===== src/rtl/uart_rx_fifo.sv =====
// UART receiver with a first-word-fall-through receive FIFO.
// Ports: clk, rst_n, rx in; rd_en pop; rd_data/empty/full/count FIFO view; error pulses.
module uart_rx_fifo #(
    parameter int CLK_DIV    = 87,
    parameter int DATA_BITS  = 8,
    parameter int PARITY     = 0,
    parameter int FIFO_DEPTH = 4
) (
    input  logic                          clk,
    input  logic                          rst_n,
    input  logic                          rx,
    input  logic                          rd_en,
    output logic [DATA_BITS-1:0]          rd_data,
    output logic                          empty,
    output logic                          full,
    output logic [$clog2(FIFO_DEPTH):0]   count,
    output logic                          frame_err,
    output logic                          parity_err,
    output logic                          overrun
);

    localparam int CW = $clog2(CLK_DIV);
    localparam int AW = $clog2(FIFO_DEPTH);
    localparam int BW = $clog2(DATA_BITS);

    localparam logic [CW-1:0] BIT_LAST  = CW'(CLK_DIV - 1);
    localparam logic [CW-1:0] BIT_MID   = CW'(CLK_DIV / 2 - 1);
    localparam logic [BW-1:0] DATA_LAST = BW'(DATA_BITS - 1);
    localparam logic [AW:0]   DEPTH     = (AW + 1)'(FIFO_DEPTH);
    localparam logic          PAR_ODD   = (PARITY == 2);

    typedef enum logic [2:0] {
        S_IDLE,
        S_START,
        S_DATA,
        S_PARITY,
        S_STOP
    } state_t;

    state_t               state;
    logic                 rx_meta;
    logic                 rxs;
    logic                 rxs_prev;
    logic [CW-1:0]        bit_cnt;
    logic [BW-1:0]        bit_idx;
    logic [DATA_BITS-1:0] shreg;
    logic                 par_bad;

    logic [DATA_BITS-1:0] mem [FIFO_DEPTH];
    logic [AW-1:0]        wr_ptr;
    logic [AW-1:0]        rd_ptr;

    logic bit_done;
    logic push;
    logic pop;

    assign bit_done = (bit_cnt == BIT_LAST);
    assign pop      = rd_en && !empty;
    // A full FIFO still accepts the word when a pop frees the slot this cycle.
    assign push     = (state == S_STOP) && bit_done && rxs && !par_bad
                   && (!full || rd_en);

    assign empty   = (count == '0);
    assign full    = (count == DEPTH);
    assign rd_data = empty ? '0 : mem[rd_ptr];

    // Synchronizer; rxs_prev provides the falling-edge reference.
    always_ff @(posedge clk or negedge rst_n) begin
        if (!rst_n) begin
            rx_meta  <= 1'b1;
            rxs      <= 1'b1;
            rxs_prev <= 1'b1;
        end else begin
            rx_meta  <= rx;
            rxs      <= rx_meta;
            rxs_prev <= rxs;
        end
    end

    always_ff @(posedge clk or negedge rst_n) begin
        if (!rst_n) begin
            state      <= S_IDLE;
            bit_cnt    <= '0;
            bit_idx    <= '0;
            shreg      <= '0;
            par_bad    <= 1'b0;
            frame_err  <= 1'b0;
            parity_err <= 1'b0;
            overrun    <= 1'b0;
        end else begin
            frame_err  <= 1'b0;
            parity_err <= 1'b0;
            overrun    <= 1'b0;
            case (state)
                S_IDLE: begin
                    bit_cnt <= '0;
                    // Edge, not level: a line stuck low never re-triggers.
                    if (!rxs && rxs_prev)
                        state <= S_START;
                end
                S_START: begin
                    if (bit_cnt == BIT_MID) begin
                        bit_cnt <= '0;
                        bit_idx <= '0;
                        par_bad <= 1'b0;
                        state   <= rxs ? S_IDLE : S_DATA;
                    end else begin
                        bit_cnt <= bit_cnt + 1'b1;
                    end
                end
                S_DATA: begin
                    if (bit_done) begin
                        bit_cnt <= '0;
                        shreg   <= {rxs, shreg[DATA_BITS-1:1]};
                        bit_idx <= bit_idx + 1'b1;
                        if (bit_idx == DATA_LAST)
                            state <= (PARITY != 0) ? S_PARITY : S_STOP;
                    end else begin
                        bit_cnt <= bit_cnt + 1'b1;
                    end
                end
                S_PARITY: begin
                    if (bit_done) begin
                        bit_cnt <= '0;
                        par_bad <= ((^shreg) ^ rxs) != PAR_ODD;
                        state   <= S_STOP;
                    end else begin
                        bit_cnt <= bit_cnt + 1'b1;
                    end
                end
                S_STOP: begin
                    if (bit_done) begin
                        bit_cnt <= '0;
                        state   <= S_IDLE;
                        if (!rxs)
                            frame_err <= 1'b1;
                        else if (par_bad)
                            parity_err <= 1'b1;
                        else if (full && !rd_en)
                            overrun <= 1'b1;
                    end else begin
                        bit_cnt <= bit_cnt + 1'b1;
                    end
                end
                default: state <= S_IDLE;
            endcase
        end
    end

    always_ff @(posedge clk) begin
        if (push)
            mem[wr_ptr] <= shreg;
    end

    always_ff @(posedge clk or negedge rst_n) begin
        if (!rst_n) begin
            wr_ptr <= '0;
            rd_ptr <= '0;
            count  <= '0;
        end else begin
            if (push)
                wr_ptr <= wr_ptr + 1'b1;
            if (pop)
                rd_ptr <= rd_ptr + 1'b1;
            if (push && !pop)
                count <= count + 1'b1;
            else if (pop && !push)
                count <= count - 1'b1;
        end
    end

endmodule


===== config.mk =====
export PLATFORM = asap7
export DESIGN_NAME = uart_rx_fifo
export DESIGN_NICKNAME = d
export VERILOG_FILES = /design/src/rtl/uart_rx_fifo.sv
export SDC_FILE = /design/constraint.sdc
export NUM_CORES = 1
export LEC_CHECK = 0
export BUFFER_PORTS_ARGS = -buffer_cell BUFx2_ASAP7_75t_R
export CAP_MARGIN = 20
export CORE_MARGIN = 2
export CORE_UTILIZATION = 42
export CORNER = WC
export DETAILED_ROUTE_END_ITERATION = 12
export GPL_TIMING_DRIVEN = 1
export PLACE_DENSITY = 0.58
export SLEW_MARGIN = 5
export SYNTH_ARGS = -nofsm -noshare
export SYNTH_HDL_FRONTEND = slang
export SYNTH_SLANG_ARGS = --single-unit

===== constraint.sdc =====
# times in ps, capacitances in fF
create_clock -name clk -period 795 [get_ports clk]
set_clock_uncertainty 10 [all_clocks]
set_input_delay 119.25 -clock clk [delete_from_list [all_inputs] [get_ports clk]]
set_output_delay 119.25 -clock clk [all_outputs]
set_load 1 [all_outputs]

==> reports/results.tsv, run 1 <==
stage	metric	value	unit
status	status	finished clean	
clocking	Clk pin slew, worst setup/hold paths	33	ps
setup_path	Worst Path Buf+Inv	2	
sta	f_max	1710	MHz
sta	Slew headroom	20.1	%
route	DR iter-0 viols	93	
placed_design	Port Buf Inserts	19	
global_route	first-pass GRT wire length	1420	um
logic_synthesis	largest area contributor in the synthesized netlist	DFFASRHQNx1	
setup_path	Worst path most repeated cell	BUFx2	
power_and_ir_drop	Worst VDD drop	2520	uV
logic_synthesis	Yosys reg bits	67	
route	drc violations	0	
setup_path	max incr delay on CP	112	ps
clocking	clock latency on the worst-skew pair	92	ps
clocking	Hold-fix buffers, CTS	0	
global_route	GRT Overall Usage	4.87	%
placed_design	GPL Wtd Cong	0.538	
clocking	Post-CTS Resized	0	
floorplan	IO Count	20	
logic_synthesis	most common cell in the netlist	AND2x2	
sta	Period minus WS final	584	ps
global_route	largest net degree at the start of global routing	36	
setup_path	Slowest-stage cell, CP	BUFx2	
global_route	M4 GRT Util	1.52	%
layout	Seq. cell area	22.6	um2
placed_design	Post-Place Worst Slack	261	ps
setup_path	CP max FO	33	
route	drt via density	6.46	
setup_path	reg2reg end	mem[2][1]	
power_and_ir_drop	switching power	83.4	uW
clocking	Setup Fix Bufs, Post-CTS	0	
route	via count	3183	
layout	fin nets	412	
floorplan	die area	227	um2
clocking	CTS max path bufs	2	
setup_path	WP data arrival	455	ps
sta	Fin. Hold Viols	0	
power_and_ir_drop	part of the power in the clock network	26.5	%
floorplan	Initial Util	43.3	%
hold_path	Hold Path Stages	1	
logic_synthesis	share of the synthesized area in the top cell type	25.9	%
global_route	M2 global-route usage	10.4	%
logic_synthesis	ys flop type	DFFASRHQNx1	
hold_path	hold endpoint	rx_meta	
layout	ratio of cells with drive above 1 in the final layout	33.2	%
route	Post-Route WL	872	um
sta	fin crit share	73.4	%
power_and_ir_drop	Flop pwr share	35.9	%
hold_path	worst hold path type	input pin to flop	
logic_synthesis	Synth Instances	368	
layout	P&R area growth vs syn	10.5	%
clocking	TritonCTS Sinks	67	
global_route	busiest grt layer	M2	
route	WL/cell	1.77	um
logic_synthesis	YS warnings	1	
global_route	M3 usage in global routing	9.89	%
logic_synthesis	Post-synth top cells	AND2x2 (48), INVx1 (44), AOI21x1 (42)	
setup_path	CP delay by family, top	buffers and inverters	
placed_design	post-DP HPWL	631	um
logic_synthesis	synthesized cell area	51.3	um2
clocking	CTS tree	built	
floorplan	core area	118	um2
clocking	Root Buffer	BUFx4	
placed_design	placed insts	477	
floorplan	Die H	15.1	um
setup_path	CP Cell Sequence	BUFx2 -> NAND2x1 -> OA211x2 -> OA21x2 -> BUFx2	
power_and_ir_drop	Cell Int Power	163	uW
power_and_ir_drop	PD cells	4350	mW/mm2
clocking	Num CTS Buffers	9	
route	Initial DRT Pass Iterations	2	
logic_synthesis	Mean Syn Cell Area	0.139	um2
power_and_ir_drop	Combinational Power Share	37.6	%
setup_path	reg2reg path depth	5	
layout	footprint of the multi-input gates	24.7	um2
hold_path	hold_sp	rx	
layout	Ant. Diodes	0	
setup_path	reg-to-reg startpoint	state[2]	
setup_path	crit path kind	flop to output pin	
clocking	H-tree depth	3	
sta	Worst-Margin Slew	256	ps
floorplan	row cnt	40	
logic_synthesis	Distinct cells, synth	31	
global_route	Overflow after GRT	0	
logic_synthesis	async set-reset flop share out of synthesis	52.2	%
sta	setup TNS	0	ps
sta	Slew Limit Fails	0	
sta	PnR worst setup slack	211	ps
setup_path	reg-to-reg slack, setup	257	ps
setup_path	CP startpoint kind	flop	
flow_run	number of max-cap violations	0	
logic_synthesis	Seq/Total Area, Yosys	44.0	%
sta	RSZ-0062 raised after global routing	false	
layout	Non-Filler Instances	493	
logic_synthesis	synth top area cells	DFFASRHQNx1 (26%), DFFHQNx1 (18%), AOI21x1 (9.5%)	
setup_path	Critical Path RT	666	ps
layout	Filler Cell Count	619	
sta	final setup fails	0	
route	Routed Antenna Nets	0	
power_and_ir_drop	switching part of the total	33.8	%
global_route	vias in the first global route	2894	
setup_path	CP endpoint kind	output pin	
power_and_ir_drop	LEAKAGE	0.635	uW
floorplan	chip width	15.1	um
==> metal layers <==
layer,vias up,wire [um]
M1,1276,-
M2,1796,368
M3,88,444
M4,23,36
M5,0,23
M6,0,0
M7,-,0
==> final cells by class <==
cell class / instances / area share, %
clock buffer: 13 / 3.29
clock inverter: 3 / 0.386
inverter: 44 / 3.40
multi-input combinational: 231 / 43.7
sequential: 67 / 39.9
tap: 80 / 4.12
tie: 35 / 2.70
timing repair buffer: 20 / 2.57
==> sequential cells by signal, indices dropped and copies added (netlist names), 2 cells and up <==
name     cells
bit_cnt      7
bit_idx      3
count        3
mem         32
rd_ptr       2
shreg        8
state        3
wr_ptr       2
==> placed cells by master (no fill, tap or decap) <==
| cell | count |
|---|---|
| AOI211x1 | 1 |
| AND3x1 | 15 |
| OR4x2 | 1 |
| AO21x1 | 2 |
| NAND3x1 | 2 |
| BUFx24 | 1 |
| NOR2x1 | 4 |
| OA21x2 | 15 |
| NAND2x1 | 23 |
| OR3x1 | 8 |
| OR5x2 | 1 |
| XNOR2x2 | 15 |
| AO32x1 | 2 |
| AND2x2 | 48 |
| XOR2x2 | 1 |
| OAI21x1 | 9 |
| INVx1 | 44 |
| BUFx4 | 10 |
| AND5x1 | 3 |
| TIEHIx1 | 35 |
| OR2x2 | 2 |
| DFFASRHQNx1 | 35 |
| OA211x2 | 17 |
| DFFHQNx1 | 32 |
| INVx3 | 3 |
| AO31x2 | 1 |
| OR5x1 | 8 |
| AOI21x1 | 42 |
| OR4x1 | 5 |
| NOR3x1 | 3 |
| AND4x1 | 3 |
| BUFx10 | 2 |
| BUFx2 | 20 |
==> power groups by stage <==
stage | Sequential, uW | Combinational, uW | Clock, uW
2_1_floorplan | 84.9 | 83.3 | 0
3_3_place_gp | 91.0 | 94.2 | 0
3_5_place_dp | 90.9 | 94.1 | 0
4_1_cts | 88.7 | 94.3 | 66.2
5_1_grt | 89.4 | 98.8 | 69.1
6_report | 88.7 | 92.8 | 65.3
==> stage by stage <==
step                power (uW)  hold slack (ps)  area (um2)  utilization, %
floorplan                  168             57.2        52.8               -
global placement           185             59.5        54.6            46.1
detailed placement         185             59.3        54.6            46.1
CTS                        249             11.0        56.7            47.9
global route               257             5.64        56.7            47.9
finish                     247             14.9        56.7            47.9
==> worst register-to-register path, delay by kind of cell (launching register included) <==
kind / cells / stage delay [ps]
compound gates: 1 / 17
simple gates: 4 / 341
flops: 1 / 146
==> worst max path at each step <==
stage | startpoint | depth (start not counted) | end | slack, ps
3_3_place_gp | state[2] | 5 | mem[2][2] | 266
2_1_floorplan | state[2] | 7 | mem[3][0] | 327
6_report | rd_ptr[1] | 5 | rd_data[2] | 211
3_5_place_dp | state[2] | 5 | mem[2][1] | 261
5_1_grt | rd_ptr[0] | 4 | rd_data[2] | 187
4_1_cts | rd_ptr[0] | 4 | rd_data[2] | 203
==> cell families after synthesis <==
family / synth area share [%]
xor+xnor: 5.00
simple gates: 23.2
flops: 44.0
compound gates: 20.0
buf+inv: 7.64
other cells: 0.0853
Note: power is estimated with default switching activity, not from simulation.
==> inputs of run 2 (changes only) <==
clock period = 540 ps   (was 795 ps; I/O delays follow)
==> reports/results.tsv, run 2 (synthesis results as in run 1) <==
stage	metric	value	unit
floorplan	die area	227	um2
route	via count	3238	
sta	f_max	1950	MHz
layout	commonest non-fill, non-tap cell in the layout	AND2x2	
global_route	vias in the first global route	3060	
clocking	Root Buffer	BUFx4	
clocking	CTS max path bufs	2	
layout	Ant. Diodes	0	
sta	Worst-Margin Slew	178	ps
clocking	H-tree depth	3	
setup_path	CP Cell Sequence	BUFx3 -> NAND2x1 -> OA211x2 -> OA21x2 -> BUFx2	
placed_design	Post-Place Worst Slack	76.6	ps
placed_design	Port Buf Inserts	19	
sta	worst hold slack	19.2	ps
setup_path	Critical Path RT	449	ps
placed_design	GPL Wtd Cong	0.549	
setup_path	CP endpoint kind	output pin	
sta	PnR worst setup slack	28.5	ps
route	drt via density	6.36	
status	status	finished clean	
sta	setup TNS	0	ps
setup_path	Worst Path Buf+Inv	2	
clocking	CTS tree	built	
global_route	largest net degree at the start of global routing	34	
setup_path	CP delay by family, top	buffers and inverters	
clocking	Post-CTS Resized	0	
global_route	first-pass GRT wire length	1490	um
floorplan	Die H	15.1	um
setup_path	CP max FO	33	
layout	ratio of cells with drive above 1 in the final layout	35.7	%
sta	final setup fails	0	
power_and_ir_drop	Worst VDD drop	3290	uV
placed_design	placed insts	490	
layout	largest registers	mem (32), shreg (8), bit_cnt (7)	
power_and_ir_drop	LEAKAGE	0.644	uW
global_route	GRT Overall Usage	5.07	%
floorplan	chip width	15.1	um
clocking	TritonCTS Sinks	67	
layout	Filler Cell Count	619	
clocking	Clk pin slew, worst setup/hold paths	33	ps
layout	fin nets	428	
setup_path	max incr delay on CP	84	ps
setup_path	worst setup path startpoint	rd_ptr[1]	
route	Post-Route WL	899	um
floorplan	IO Count	20	
route	WL/cell	1.77	um
layout	commonest cells after routing, fill and taps aside	AND2x2 (48), INVx1 (44), AOI21x1 (42)	
floorplan	core area	118	um2
sta	Period minus WS final	512	ps
placed_design	post-DP HPWL	672	um
route	Routed Antenna Nets	0	
clocking	Num CTS Buffers	9	
route	DR iter-0 viols	101	
setup_path	WP data arrival	421	ps
floorplan	row cnt	40	
sta	RSZ-0062 raised after global routing	false	
sta	Slew headroom	44.4	%
layout	P&R area growth vs syn	11.9	%
route	drc violations	0	
setup_path	Slowest-stage cell, CP	DFFASRHQNx1	
setup_path	crit path kind	flop to output pin	
route	Initial DRT Pass Iterations	2	
layout	max FFs per register	32	
sta	fin crit share	94.7	%
sta	Fin. Hold Viols	0	
global_route	Overflow after GRT	0	
flow_run	number of max-cap violations	0	
clocking	clock latency on the worst-skew pair	91	ps
setup_path	reg-to-reg startpoint	bit_cnt[4]	
setup_path	CP startpoint kind	flop	
power_and_ir_drop	PD cells	6120	mW/mm2
layout	Reg with most FFs	mem	
hold_path	worst hold path type	input pin to async pin	
layout	Non-Filler Instances	509	
floorplan	Initial Util	43.3	%
sta	Slew Limit Fails	0	
run 2: path summary, 6_finish.rpt:
path | to | slack (ps) | cells past startpoint
min reg2reg | rxs | 58 | 1
min | shreg[1] | 19 | 2
min in group clk | rx_meta | 30 | 3
max in group asynchronous | rd_ptr[0] | 359 | 3
max | rd_data[0] | 28 | 5
max reg2reg | mem[2][6] | 71 | 5
run 2: metal layers:
metal  routed length [um]  part of all wire [%]  track usage (%)  vias up
M2                    364                    40             10.4     1796
M7                      0                     0                0        -
M6                      0                     0                0        0
M1                      -                     -                -     1308
M5                     20                   2.2             1.76        0
M4                     42                   4.7             1.47       22
M3                    470                    52             10.9      112
run 2: repair_timing:
action	CTS	global route
endpoints found under the hold margin	12	1
hold buffers	2	1
setup buffers	0	0
run 2: cell type report:
type | count | area [um2] | area share, %
clock inverter | 4 | 0.292 | 0.508
clock buffer | 12 | 1.36 | 2.36
tap | 80 | 2.33 | 4.06
inverter | 44 | 1.92 | 3.35
sequential | 67 | 22.6 | 39.4
timing repair buffer | 36 | 2.64 | 4.60
multi-input combinational | 231 | 24.7 | 43.1
tie | 35 | 1.53 | 2.67
run 2: where the power goes:
part | leakage (uW) | total (uW) | switching, uW | internal [uW]
clock network | 0.0271 | 78.4 | 41.3 | 37.1
registers | 0.179 | 122 | 9.74 | 112
logic | 0.438 | 151 | 73.2 | 76.9
run 2: metrics by stage:
| step | total power [uW] | area [um2] | utilization, % |
|---|---|---|---|
| 3_5_place_dp | 278 | 55.5 | 46.9 |
| 3_3_place_gp | 278 | 55.5 | 46.9 |
| 5_1_grt | 367 | 57.4 | 48.5 |
| 6_report | 351 | 57.4 | 48.5 |
| 2_1_floorplan | 247 | 52.8 | - |
| 4_1_cts | 356 | 57.3 | 48.4 |
